<file path="src/rtl/ssp_pkg.sv">
// Shared SSP constants and receive FSM state encoding; no logic, no latency.
// Used by both the receive and transmit sides, so there is no backpressure here.
package ssp_pkg;
  localparam int SSP_DATA_W     = 8;
  localparam int SSP_FIFO_DEPTH = 4;

  typedef enum logic {
    IDLE  = 1'b0,
    SHIFT = 1'b1
  } ssp_rx_state_t;
endpackage

</file>
<file path="src/rtl/ssp_rx_fifo.sv">
// Show-ahead receive FIFO; a push is visible on dout/empty one cycle later.
// No backpressure: a push while full with no pop drops the byte and pulses overrun.
module ssp_rx_fifo
  import ssp_pkg::*;
#(
  parameter int DATA_W = SSP_DATA_W,
  parameter int DEPTH  = SSP_FIFO_DEPTH
) (
  input  logic              clk,
  input  logic              clear,
  input  logic              push,
  input  logic              pop,
  input  logic [DATA_W-1:0] din,
  output logic [DATA_W-1:0] dout,
  output logic              full,
  output logic              empty,
  output logic              overrun
);
  localparam int AW = (DEPTH > 1) ? $clog2(DEPTH) : 1;
  localparam int CW = $clog2(DEPTH + 1);

  logic [DATA_W-1:0] mem_q [DEPTH];
  logic [DATA_W-1:0] mem_d [DEPTH];
  logic [AW-1:0]     wr_ptr_q, wr_ptr_d;
  logic [AW-1:0]     rd_ptr_q, rd_ptr_d;
  logic [CW-1:0]     count_q, count_d;
  logic              ovr_q, ovr_d;
  logic              pop_ok, push_ok;

  assign full    = (count_q == CW'(DEPTH));
  assign empty   = (count_q == '0);
  assign dout    = empty ? '0 : mem_q[rd_ptr_q];
  assign overrun = ovr_q;

  // A simultaneous pop frees the slot, so a push into a full FIFO is still accepted.
  assign pop_ok  = pop && !empty;
  assign push_ok = push && (!full || pop_ok);

  always_comb begin
    mem_d    = mem_q;
    wr_ptr_d = wr_ptr_q;
    rd_ptr_d = rd_ptr_q;
    count_d  = count_q + CW'(push_ok) - CW'(pop_ok);
    ovr_d    = push && !push_ok;
    if (push_ok) begin
      mem_d[wr_ptr_q] = din;
      wr_ptr_d        = wr_ptr_q + AW'(1);
    end
    if (pop_ok) begin
      rd_ptr_d = rd_ptr_q + AW'(1);
    end
  end

  always_ff @(posedge clk) begin
    if (clear) begin
      for (int i = 0; i < DEPTH; i++) mem_q[i] <= '0;
      wr_ptr_q <= '0;
      rd_ptr_q <= '0;
      count_q  <= '0;
      ovr_q    <= 1'b0;
    end else begin
      mem_q    <= mem_d;
      wr_ptr_q <= wr_ptr_d;
      rd_ptr_q <= rd_ptr_d;
      count_q  <= count_d;
      ovr_q    <= ovr_d;
    end
  end
endmodule

</file>
<file path="src/rtl/ssp_receiver.sv">
// SSP serial receiver: bits sampled on SSPCLKIN falling edges, byte in FIFO 1 PCLK after 8th edge.
// No backpressure on the serial side: bytes arriving while the FIFO is full are dropped (SSPRXOVR).
module ssp_receiver
  import ssp_pkg::*;
#(
  parameter int DATA_W = SSP_DATA_W,
  parameter int DEPTH  = SSP_FIFO_DEPTH
) (
  input  logic              PCLK,
  input  logic              CLEAR,
  input  logic              PSEL,
  input  logic              PWRITE,
  output logic [DATA_W-1:0] PRDATA,
  input  logic              SSPCLKIN,
  input  logic              SSPFSSIN,
  input  logic              SSPRXD,
  output logic              SSPRXINTR,
  output logic              RXEMPTY,
  output logic              SSPRXOVR
);
  localparam int CNT_W = $clog2(DATA_W);

  ssp_rx_state_t     state_q, state_d;
  logic [CNT_W-1:0]  cnt_q, cnt_d;
  logic [DATA_W-1:0] shreg_q, shreg_d;
  logic              clk_q, clk_d;
  logic              fe;
  logic              push;
  logic              pop;
  logic [DATA_W-1:0] rx_byte;

  assign clk_d   = SSPCLKIN;
  assign fe      = clk_q && !SSPCLKIN;
  assign rx_byte = {shreg_q[DATA_W-2:0], SSPRXD};
  assign pop     = PSEL && !PWRITE;

  always_comb begin
    state_d = state_q;
    cnt_d   = cnt_q;
    shreg_d = shreg_q;
    push    = 1'b0;
    unique case (state_q)
      IDLE: begin
        if (fe && SSPFSSIN) begin
          state_d = SHIFT;
          cnt_d   = '0;
        end
      end
      SHIFT: begin
        if (fe) begin
          shreg_d = rx_byte;
          cnt_d   = cnt_q + CNT_W'(1);
          // Frame sync is only meaningful alongside the last bit: it chains the next frame.
          if (cnt_q == CNT_W'(DATA_W - 1)) begin
            push    = 1'b1;
            cnt_d   = '0;
            state_d = SSPFSSIN ? SHIFT : IDLE;
          end
        end
      end
      default: state_d = IDLE;
    endcase
  end

  always_ff @(posedge PCLK) begin
    if (CLEAR) begin
      state_q <= IDLE;
      cnt_q   <= '0;
      shreg_q <= '0;
      clk_q   <= 1'b0;
    end else begin
      state_q <= state_d;
      cnt_q   <= cnt_d;
      shreg_q <= shreg_d;
      clk_q   <= clk_d;
    end
  end

  ssp_rx_fifo #(
    .DATA_W (DATA_W),
    .DEPTH  (DEPTH)
  ) u_fifo (
    .clk     (PCLK),
    .clear   (CLEAR),
    .push    (push),
    .pop     (pop),
    .din     (rx_byte),
    .dout    (PRDATA),
    .full    (SSPRXINTR),
    .empty   (RXEMPTY),
    .overrun (SSPRXOVR)
  );
endmodule
</file>
<file path="config.mk">
export PLATFORM = ihp-sg13g2
export DESIGN_NAME = ssp_receiver
export DESIGN_NICKNAME = d
export VERILOG_FILES = /design/src/rtl/ssp_pkg.sv /design/src/rtl/ssp_rx_fifo.sv /design/src/rtl/ssp_receiver.sv
export SDC_FILE = /design/constraint.sdc
export NUM_CORES = 1
export LEC_CHECK = 0
export BUFFER_PORTS_ARGS = -buffer_cell sg13g2_buf_1
export CAP_MARGIN = 20
export CORE_MARGIN = 20
export CORE_UTILIZATION = 60
export CTS_BUF_LIST = sg13g2_buf_8
export DETAILED_ROUTE_END_ITERATION = 10
export GPL_ROUTABILITY_DRIVEN = 0
export HOLD_SLACK_MARGIN = 0.1
export PLACE_DENSITY = 0.85
export SYNTH_ARGS = -nofsm -noshare
export SYNTH_HDL_FRONTEND = slang
export SYNTH_SLANG_ARGS = --single-unit
</file>
<file path="constraint.sdc">
create_clock -name PCLK -period 2.9 [get_ports PCLK]
set_clock_uncertainty 0.15 [all_clocks]
set_input_delay 0.58 -clock PCLK [delete_from_list [all_inputs] [get_ports PCLK]]
set_output_delay 0.58 -clock PCLK [all_outputs]
set_load 0.01 [all_outputs]
</file>
# Yosys cells after proc, flatten, opt, wreduce, memory -nomap -nowiden
# Index checks and enable logic that the tools add are counted.
word_totals:
  regBits: 52
  inputBits: 7
  wordCells: 62
  output_inout_bits: 11
op_classes:
  order_cmp: 3
  eq_ne: 4
  bitwise: 3
  n_mux: 19
  n_addsub: 5
  reduce_logical: 16
ops:
  columns: ["operator", "n"]
  rows:
  - ["bitwise mux 32 bit", 1]
  - ["two-way mux 8 bit", 4]
  - ["binary-select mux 8 bit (select 2 bit)", 1]
  - ["demux 8 bit (select 2 bit)", 1]
  - ["two-way mux 3 bit", 3]
  - ["logical AND 1 bit", 7]
  - ["two-way mux 1 bit", 7]
  - ["== test 3 bit, second input constant", 2]
  - [">= comparator 3 bit, second input constant", 2]
  - ["inverter 2 -> 3 bit", 2]
  - ["case mux 3 bit (2 select lines)", 1]
  - ["zero test 1 bit", 5]
  - ["adder 2 x 1 -> 2 bit, second input constant", 2]
  - ["AND reduction 2 bit", 2]
  - ["adder 3 x 1 -> 3 bit", 1]
  - ["adder 3 x 1 -> 3 bit, second input constant", 1]
  - ["zero test 3 bit", 1]
  - ["< comparator 3 x 1 -> 1 bit, second input constant", 1]
  - ["subtractor 3 x 1 -> 3 bit", 1]
  - ["!= test 2 x 1 -> 1 bit, second input constant", 1]
  - ["!= test 2 bit, second input constant", 1]
  - ["case mux 1 bit (2 select lines)", 1]
  - ["logical OR 1 bit", 1]
  - ["inverter 1 bit", 1]

# Longest topological paths before layout
# Gate-level depths: netlist of the first run.
depth:
  depth_word: 7
  depth_mapped: 7
  depth_no_buf: 5

# Hierarchy
# Synthesis of the first run repeated with hierarchy kept, for this count alone.
hier_totals:
  cells_unflattened: 287
  hier_area_um2: 4955.1
by_module_without_submodules:
  columns: ["module", "instances", "area_per_inst_um2", "cells_each"]
  rows:
  - ["ssp_rx_fifo", 1, 3875.6, 221]
  - ["ssp_receiver", 1, 1079.6, 66]

# Least setup slack after synthesis of the first run
# No wires, ideal clock.
synth_path:
  path_kind: "input -> register"
  from: "input SSPCLKIN"
  to: "register u_fifo.mem_q[16] (netlist name)"
  t_arrival_ns: 1.393
  path_stages: 7
  n_path_buf: 2
  slack_ns: 1.239
  path_cell_list: "nor2b_2 -> and4_1 -> buf_8 -> nand3_1 -> or2_1 -> buf_4 -> mux2_1"
synth_via:
  elab_chain_len: 5
synth_lines:
  columns: ["item", "line", "rtl"]
  rows:
  - ["from (decl)", "ssp_receiver.sv:14", "input logic SSPCLKIN,"]
  - ["zero test 1 bit", "ssp_receiver.sv:33", "assign fe = clk_q && !SSPCLKIN;"]
  - ["logical AND 1 bit", "ssp_receiver.sv:33", null]
  - ["two-way mux 1 bit", "ssp_receiver.sv:50", "if (fe) begin"]
  - ["two-way mux 1 bit", "ssp_receiver.sv:42", "unique case (state_q)"]
  - ["logical AND 1 bit", "ssp_rx_fifo.sv:37", "assign push_ok = push && (!full || pop_ok);"]
  - ["to (signal assigned)", "ssp_rx_fifo.sv:62", "mem_q <= mem_d;"]
  - ["to (decl)", "ssp_rx_fifo.sv:22", "logic [DATA_W-1:0] mem_q [DEPTH];"]
# Every way passes these cells.
# A chain may end at the register's enable or synchronous reset.

# Worst setup path in the final report of the first run
layout_path:
  from: "register u_fifo.rd_ptr_q[0]"
  to: "output PRDATA[0]"
layout_via:
  elab_chain_len: 5
layout_lines:
  columns: ["item", "line", "rtl"]
  rows:
  - ["from (decl)", "ssp_rx_fifo.sv:25", "logic [AW-1:0] rd_ptr_q, rd_ptr_d;"]
  - ["from (signal assigned)", "ssp_rx_fifo.sv:64", "rd_ptr_q <= rd_ptr_d;"]
  - ["inverter 2 -> 3 bit (not written as such)", "ssp_rx_fifo.sv:32", "assign dout = empty ? '0 : mem_q[rd_ptr_q];"]
  - ["binary-select mux 8 bit (select 2 bit)", "ssp_rx_fifo.sv:32", null]
  - ["two-way mux 8 bit (not written as such) (2 in a row)", "ssp_rx_fifo.sv:32", null]
  - ["two-way mux 8 bit", "ssp_rx_fifo.sv:32", null]
  - ["to (decl)", "ssp_receiver.sv:13", "output logic [DATA_W-1:0] PRDATA,"]
# Every way passes these cells. The select of a mux whose other input is x is not followed.

==> run_results.csv, run 1 <==
group,metric,value,unit
power_and_ir_drop,pwr-share-seq,69.3,%
power_and_ir_drop,power_density,254,nW/um^2
worst_hold_path,whs_path_depth,2,
layout,diodes,0,
synth,netlist_top_cells_area,"dfrbpq_1 53%, mux2_1 12%, nor2b_1 9.6%",
synth,yosysTopAreaCell,"dfrbpq_1",
die,die_x,130,um
timing,grt_setup_unrepaired,"false",
drt,drt-total-wl,7170,um
die,start_util,62.4,%
timing,tns,0,ns
timing,slew_viol_final,0,
die,rows,23,
synth,ys_seq_area_share,52.6,%
grt,grt_start_max_net_pins,9,
grt,antenna_found_initial,0,
cts,clkSinkCount,52,
grt,grtUsageTotal,6.25,%
setup_path,timing.rr.start,"cnt_q[0]",
timing,min_period,1.99,ns
synth,avgSynthCellArea,19.6,sq um
cts,cts-buffers-inserted,9,
layout,fillers,357,
drt,dr.pass1.iters,4,
die,taps,0,
die,die_y,130,um
synth,synth_cell_types,29,
drt,drc,0,
cts,cts_setup_buffers,0,
drt,drt_iter0_drc,77,
job,drv_cap,0,
cts,clockBufferDepth,2,
drt,wl_per_cell,21.9,um
setup_path,critPathCaptureType,"output port",
die,die_area,16900,sq um
timing,finalCritPeriodShare,68.7,%
power_and_ir_drop,leakage,0.165,uW
worst_hold_path,worstHoldPathType,"reg2reg",
grt,grt_pass1_wl,11800,um
power_and_ir_drop,intPower,1210,uW
timing,max_freq,502,MHz
timing,worst_pin_slew,0.335,ns
layout,syn2layout_area_growth,14.3,%
cts,cts_tree,"done",
synth,netlist_top_cells_count,"52 x dfrbpq_1, 51 x nor2b_1, 33 x mux2_1",
cts,cts.clk_slew.worst_paths,0.03,ns
drt,avgViaCountPerCell,5.61,
power_and_ir_drop,ir_worst_vdd,3080,uV
power_and_ir_drop,p_sw_share,13.8,%
synth,ys_ff_latch,52,
synth,syn-instance-count,247,
outcome,status,"finished, final reports clean",
synth,synth_top_area_share,52.6,%
grt,overflow,0,
setup_path,startpoint,"u_fifo.rd_ptr_q[0]",
synth,ys.flop_type,"dfrbpq_1",
layout,finalNonFillerCells,328,
setup_path,r2r_slack,1.29,ns
cts,post_cts_resized,0,
power_and_ir_drop,p_clk_share,28.9,%
setup_path,worst_setup_path_start_kind,"register",
place,portBuffers,17,
layout,nNetsFinal,333,
power_and_ir_drop,p_sw,194,uW
cts,holdBufCountCts,0,
die,core_area,7760,sq um
setup_path,crit_end,"PRDATA[0]",
timing,drv_fanout,0,
grt,first_global_vias,1936,
place,dpl.cell_count,315,
die,ios,18,
place,detailed_place_hpwl,5430,um
setup_path,worstSetupPathType,"reg2out",
synth,yosys_warnings,1,
cts,cts_max_level,3,
timing,setup_viol,0,
synth,netlist_area,4840,sq um
setup_path,worst_ep_arrival_time,1.26,ns
drt,ant_nets,0,
layout,drive_gt1_share,3.35,%
drt,vias,1839,
timing,slew_headroom,86.6,%
setup_path,rr_worst_depth,5,
cts,clockRootBuffer,"buf_8",
timing,finalHoldViolations,0,
synth,synth.most_common_cell,"dfrbpq_1",
cts,clk_latency,0.17,ns
setup_path,r2r_end,"u_fifo.mem_q[8]",
setup_path,critPathRequiredTime,2.17,ns
timing,whs,0.158,ns
setup_path,path_max_fanout,6,
power_and_ir_drop,combPwrFrac,1.9,%
final cells by class:
class | instances | area (sq um) | area share, %
Timing Repair Buffer | 33 | 240 | 4.33
Sequential cell | 52 | 2550 | 46.0
Clock inverter | 4 | 21.8 | 0.393
Tie cell | 52 | 377 | 6.82
Inverter | 4 | 21.8 | 0.393
Clock buffer | 9 | 212 | 3.83
Multi-Input combinational cell | 174 | 2120 | 38.2
critical path: stages (launching register included):
cell and delay (ns):
dfrbpq_1 0.32, buf_1 0.30, mux4_1 0.30, nor2b_1 0.08, buf_1 0.09
stage by stage:
step / utilization, % / setup slack, ns / total power (uW) / instance area, sq um
floorplan: - / 1.24 / 1000 / 5210
global placement: 68.3 / 0.977 / 1010 / 5300
detailed placement: 68.3 / 0.953 / 1010 / 5300
CTS: 71.3 / 0.900 / 1410 / 5540
global route: 71.3 / 0.837 / 1440 / 5540
finish: 71.3 / 0.908 / 1400 / 5540
state kept, by name, summed over array words and instances, names as in the netlist, 2 cells and up:
register	count
u_fifo.count_q	3
u_fifo.wr_ptr_q	2
u_fifo.rd_ptr_q	2
u_fifo.mem_q	32
shreg_q	7
cnt_q	3
power by group through the flow:
stage | combinational [uW] | clock (uW) | sequential (uW)
3_3_place_gp | 24.5 | 0 | 982
6_report | 26.5 | 405 | 972
4_1_cts | 25.1 | 417 | 972
3_5_place_dp | 25.0 | 0 | 982
2_1_floorplan | 18.4 | 0 | 982
5_1_grt | 30.6 | 441 | 972
cells in the final DEF, fill, tap and decap left out, drive strengths merged:
| cell | n |
|---|---|
| inv | 8 |
| nor3 | 2 |
| a21o | 1 |
| nor2 | 13 |
| and4 | 1 |
| nand3 | 6 |
| mux2 | 33 |
| a22oi | 3 |
| xnor2 | 3 |
| nand4 | 6 |
| xor2 | 1 |
| a21oi | 12 |
| buf | 42 |
| o21ai | 4 |
| tiehi | 52 |
| or3 | 2 |
| dfrbpq | 52 |
| and2 | 3 |
| and3 | 1 |
| nor2b | 52 |
| or2 | 1 |
| nand2 | 21 |
| mux4 | 8 |
| nand2b | 1 |
logic make-up after synthesis:
group	after synthesis	synth area share, %
AND/OR/NAND/NOR	109	19.9
flip-flops	52	52.6
multiplexers	41	18.7
AO/OA/AOI/OAI	20	3.93
buffers and inverters	20	3.56
XOR/XNOR	4	1.20
other	1	0.150
layer usage:
layer	global-route usage (%)	up-vias	routed length, um
Metal5	0	-	0
Metal4	0	0	103
Metal3	9.14	25	3120
Metal2	16.9	812	3950
Metal1	-	1002	-
how the worst min path moves through the flow:
stage	start	endpoint	slack (ns)
after floorplan	shreg_q[6]	shreg_q[6]	0.13
after global placement	shreg_q[6]	shreg_q[6]	0.13
after detailed placement	shreg_q[1]	shreg_q[2]	0.15
after CTS	shreg_q[1]	shreg_q[2]	0.16
after global routing	shreg_q[3]	shreg_q[4]	0.18
final	shreg_q[6]	shreg_q[6]	0.16
Note: power is estimated with default switching activity, not from simulation.
==> inputs of run 2 (changes only) <==
Settings changed: CORE_UTILIZATION 60 to 55, PLACE_DENSITY 0.85 to 0.82.
Clock period 2.9 ns to 1.8 ns, I/O delays scaled along.
==> run 2 against run 1 <==
Critical path type unchanged. Combinational power grew 63%. Sequential power grew 62%. Register-to-register slack lost 0.98 ns. Worst hold slack lost 0.0071 ns. Wire length grew 2.9%. Sequential share of layout area shrank 0.43 points. Largest power group unchanged.
==> run_results.csv, run 2 (synthesis gave the netlist of run 1 again) <==
group,metric,value,unit
drt,vias,1857,
drt,avgViaCountPerCell,5.59,
grt,overflow,0,
job,drv_cap,0,
power_and_ir_drop,leakage,0.206,uW
grt,grtUsageTotal,6.01,%
power_and_ir_drop,ir_worst_vdd,2860,uV
cts,clockBufferDepth,2,
drt,drt_iter0_drc,108,
cts,cts_tree,"done",
setup_path,rr_worst_depth,5,
setup_path,max_stage_delay,0.32,ns
timing,finalHoldViolations,0,
timing,drv_fanout,0,
worst_hold_path,whs_path_depth,2,
die,core_area,8490,sq um
cts,cts.clk_slew.worst_paths,0.03,ns
setup_path,timing.rr.start,"u_fifo.count_q[1]",
drt,dr.pass1.iters,4,
die,rows,24,
cts,holdBufCountCts,0,
timing,grt_setup_unrepaired,"false",
setup_path,path_max_fanout,6,
timing,finalCritPeriodShare,86.3,%
drt,drt-total-wl,7380,um
layout,postLayoutCellArea,5590,sq um
setup_path,worst_setup_path_start_kind,"register",
layout,syn2layout_area_growth,15.4,%
layout,final_core_util,65.8,%
place,dpl_cell_area,5360,sq um
die,die_y,134,um
worst_hold_path,worstHoldPathType,"reg2reg",
setup_path,r2r_end,"u_fifo.mem_q[24]",
cts,cts_max_level,3,
setup_path,worst_ep_arrival_time,1.04,ns
grt,grt_start_max_net_pins,9,
layout,layout_common_cells,"52 x dfrbpq_1, 52 x tiehi, 51 x nor2b_1, 35 x buf_1, 33 x mux2_1",
cts,clkSinkCount,52,
setup_path,cp_slowest_cell,"dfrbpq_1",
grt,grt_pass1_wl,11700,um
drt,wl_per_cell,22.2,um
grt,antenna_found_initial,0,
cts,clk_latency,0.17,ns
timing,worst_pin_slew,0.297,ns
setup_path,critPathCaptureType,"output port",
timing,slew_viol_final,0,
cts,cts-buffers-inserted,9,
die,die_x,134,um
place,portBuffers,17,
layout,drive_gt1_share,3.92,%
setup_path,critPathRequiredTime,1.29,ns
timing,slew_headroom,88.2,%
cts,clockRootBuffer,"buf_8",
timing,min_period,1.55,ns
timing,whs,0.151,ns
die,die_area,17900,sq um
cts,cts_setup_buffers,0,
setup_path,worstSetupPathType,"reg2out",
die,ios,18,
drt,ant_nets,0,
cts,post_cts_resized,0,
layout,nNetsFinal,337,
setup_path,r2r_slack,0.31,ns
layout,largest_reg_flops,32,
grt,first_global_vias,1926,
worst_hold_path,holdPathEnd,"shreg_q[6]",
power_and_ir_drop,power_density,405,nW/um^2
die,start_util,57.1,%
worst_hold_path,worstHoldStart,"shreg_q[6]",
drt,drc,0,
timing,max_freq,644,MHz
layout,top_register,"u_fifo.mem_q",
outcome,status,"finished, final reports clean",
timing,tns,0,ns
layout,reg.largest.list,"u_fifo.mem_q (32), shreg_q (7)",
setup_path,crit_chain,"buf_8 > mux4_1 > nor2b_1 > buf_1",
layout,diodes,0,
place,detailed_place_hpwl,5600,um
timing,setup_viol,0,
die,taps,0,
## run 2: how the worst max path moves through the flow
stage	start	to	slack, ns
floorplan	SSPCLKIN	u_fifo.mem_q[22]	0.36
global placement	PWRITE	u_fifo.mem_q[21]	0.23
detailed placement	PWRITE	u_fifo.mem_q[21]	0.20
CTS	u_fifo.rd_ptr_q[0]	PRDATA[2]	0.23
global route	u_fifo.rd_ptr_q[0]	PRDATA[2]	0.18
finish	u_fifo.rd_ptr_q[0]	PRDATA[7]	0.25
## run 2: critical path: cells and delay by family (launching register included)
family | cells | cell delay, ns
DFF | 1 | 0.32
buffers and inverters | 2 | 0.25
muxes | 1 | 0.23
and+or+nand+nor | 1 | 0.07
## run 2: layer usage
| metal | wire length [um] | GRT usage [%] | vias to the layer above |
|---|---|---|---|
| Metal1 | - | - | 1008 |
| Metal3 | 3270 | 9.25 | 24 |
| Metal2 | 3980 | 15.6 | 825 |
| Metal5 | 0 | 0 | - |
| Metal4 | 130 | 0 | 0 |
## run 2: power breakdown
part	total, uW	switching (uW)	internal [uW]
registers	1570	1.23	1570
clock network	651	277	375
logic	43.2	32.8	10.3
## run 2: stage by stage
stage,power [uW],instances,setup WS [ns]
finish,2260,332,0.246
global route,2320,332,0.185
CTS,2280,332,0.226
detailed placement,1620,319,0.196
global placement,1620,319,0.229
floorplan,1610,298,0.359
## run 2: layout make-up
type / count / area (sq um)
clock buffer: 9 / 212
clock inverter: 4 / 21.8
fill: 417 / 2900
inverter: 4 / 21.8
multi-input combinational: 174 / 2120
sequential: 52 / 2550
tie: 52 / 377
timing repair buffer: 37 / 292
==> inputs of run 3 (changes only) <==
Settings changed: BUFFER_PORTS_ARGS -buffer_cell sg13g2_buf_1 to -buffer_cell sg13g2_buf_2, PLACE_DENSITY 0.82 to 0.91.
==> run 3 against run 2 <==
Global-route usage decreased by 0.11 points. Highest routed layer unchanged. Via count fell by 2.2%. Die area unchanged. Final cell count unchanged. Sequential power hardly changed. Sequential share of layout area is 0.089 points lower. Combinational power rose by 4%. Critical endpoint is now PRDATA[3]. Worst setup slack got worse by 0.056 ns.
==> run_results.csv, run 3 (synthesis gave the netlist of run 1 again) <==
group,metric,value,unit
outcome,status,"finished, final reports clean",
die,die_y,134,um
layout,multiInputGateArea,2120,sq um
cts,cts-buffers-inserted,9,
grt,top_usage_layer,"Metal2",
power_and_ir_drop,p_sw_share,13.7,%
die,core_area,8490,sq um
drt,wl_per_cell,21.8,um
timing,setup_viol,0,
drt,avgViaCountPerCell,5.47,
grt,antenna_found_initial,0,
cts,clk_latency,0.17,ns
layout,nNetsFinal,337,
timing,finalHoldViolations,0,
drt,drt-total-wl,7230,um
power_and_ir_drop,power_density,404,nW/um^2
timing,worst_pin_slew,0.269,ns
cts,post_cts_resized,0,
power_and_ir_drop,ir_worst_vdd,2150,uV
timing,finalCritPeriodShare,89.4,%
power_and_ir_drop,pwr-share-seq,69.2,%
timing,drv_fanout,0,
grt,grt_util_metal2,16.0,%
place,detailed_place_hpwl,5570,um
die,die_x,134,um
setup_path,crit_chain,"buf_2 > mux4_1 > nor2b_1 > buf_2",
layout,diodes,0,
grt,grtUsageTotal,5.89,%
setup_path,cp_common_cell,"buf_2",
drt,dr.pass1.iters,4,
place,portBuffers,17,
cts,cts_max_level,3,
die,ios,18,
cts,holdBufCountCts,0,
setup_path,path_buf_inv,2,
timing,slew_viol_final,0,
grt,grt_use_metal3,8.55,%
drt,vias,1816,
setup_path,critPathRequiredTime,1.29,ns
power_and_ir_drop,intPower,1950,uW
power_and_ir_drop,leakage,0.212,uW
grt,grt_start_max_net_pins,9,
setup_path,path_max_fanout,7,
timing,grt_setup_unrepaired,"false",
drt,ant_nets,0,
die,taps,0,
power_and_ir_drop,p_sw,311,uW
layout,largest_reg_flops,32,
setup_path,critical_path.top_delay_family,"buffers and inverters",
timing,tns,0,ns
cts,cts_tree,"done",
power_and_ir_drop,p_clk_share,28.8,%
grt,first_global_vias,1893,
timing,max_freq,621,MHz
timing,slew_headroom,89.3,%
die,start_util,57.1,%
grt,grt_pass1_wl,11600,um
setup_path,cp_slowest_cell,"mux4_1",
setup_path,critPathCaptureType,"output port",
cts,clockRootBuffer,"buf_8",
layout,drive_gt1_share,9.04,%
worst_hold_path,worstHoldPathType,"reg2reg",
cts,cts.clk_slew.worst_paths,0.03,ns
die,rows,24,
die,die_area,17900,sq um
layout,fillers,394,
power_and_ir_drop,combPwrFrac,2.0,%
grt,overflow,0,
drt,drc,0,
timing,min_period,1.61,ns
setup_path,max_stage_delay,0.28,ns
setup_path,worst_setup_path_start_kind,"register",
cts,clkSinkCount,52,
layout,layout_common_cells,"52 x dfrbpq_1, 52 x tiehi, 51 x nor2b_1, 33 x mux2_1, 21 x nand2_1",
layout,regArea,2550,sq um
layout,reg.largest.list,"u_fifo.mem_q (32), shreg_q (7)",
layout,final_core_util,66.0,%
setup_path,worstSetupPathType,"reg2out",
job,drv_cap,0,
drt,drt_iter0_drc,112,
layout,syn2layout_area_growth,15.6,%
grt,grt.metal4_usage,0,%
cts,clockBufferDepth,2,
layout,top_register,"u_fifo.mem_q",
cts,cts_setup_buffers,0,
setup_path,worst_ep_arrival_time,1.10,ns
## run 3: worst paths after layout
check,start,to,slack [ns],depth (start not counted)
max reg2reg,u_fifo.count_q[1],u_fifo.mem_q[19],0.33,6
max,u_fifo.rd_ptr_q[0],PRDATA[3],0.19,4
min reg2reg,shreg_q[6],shreg_q[6],0.15,2
min,shreg_q[6],shreg_q[6],0.15,2
## run 3: area by class of cell
class / instances / area share [%]
sequential: 52 / 45.5
multi-input combinational: 174 / 37.8
tie: 52 / 6.74
timing repair buffer: 37 / 5.41
clock buffer: 9 / 3.79
clock inverter: 4 / 0.389
inverter: 4 / 0.389
## run 3: per-layer routing
metal | part of all wire, % | routed length (um)
Metal5 | 0 | 0
Metal4 | 0.94 | 68
Metal3 | 42 | 3000
Metal2 | 58 | 4160
## run 3: power by group through the flow
stage          Clock, uW  Combinational [uW]  Sequential (uW)
5_1_grt              697                51.0             1570
6_report             652                44.9             1570
3_5_place_dp           0                42.2             1580
3_3_place_gp           0                41.2             1580
2_1_floorplan          0                29.7             1580
4_1_cts              664                42.3             1570
## run 3: stage by stage
| stage | worst slack [ns] | instance area (sq um) | power [uW] | hold WS (ns) | std cells |
|---|---|---|---|---|---|
| floorplan | 0.359 | 5210 | 1610 | 0.126 | 298 |
| global placement | 0.278 | 5370 | 1620 | 0.133 | 319 |
| detailed placement | 0.236 | 5370 | 1620 | 0.146 | 319 |
| CTS | 0.176 | 5600 | 2270 | 0.154 | 332 |
| global route | 0.150 | 5600 | 2310 | 0.171 | 332 |
| finish | 0.190 | 5600 | 2260 | 0.149 | 332 |
## run 3: worst min-delay path: stages (launching register included)
cell      delay (ns)
dfrbpq_1        0.17
nand2_1         0.03
a21oi_1         0.06
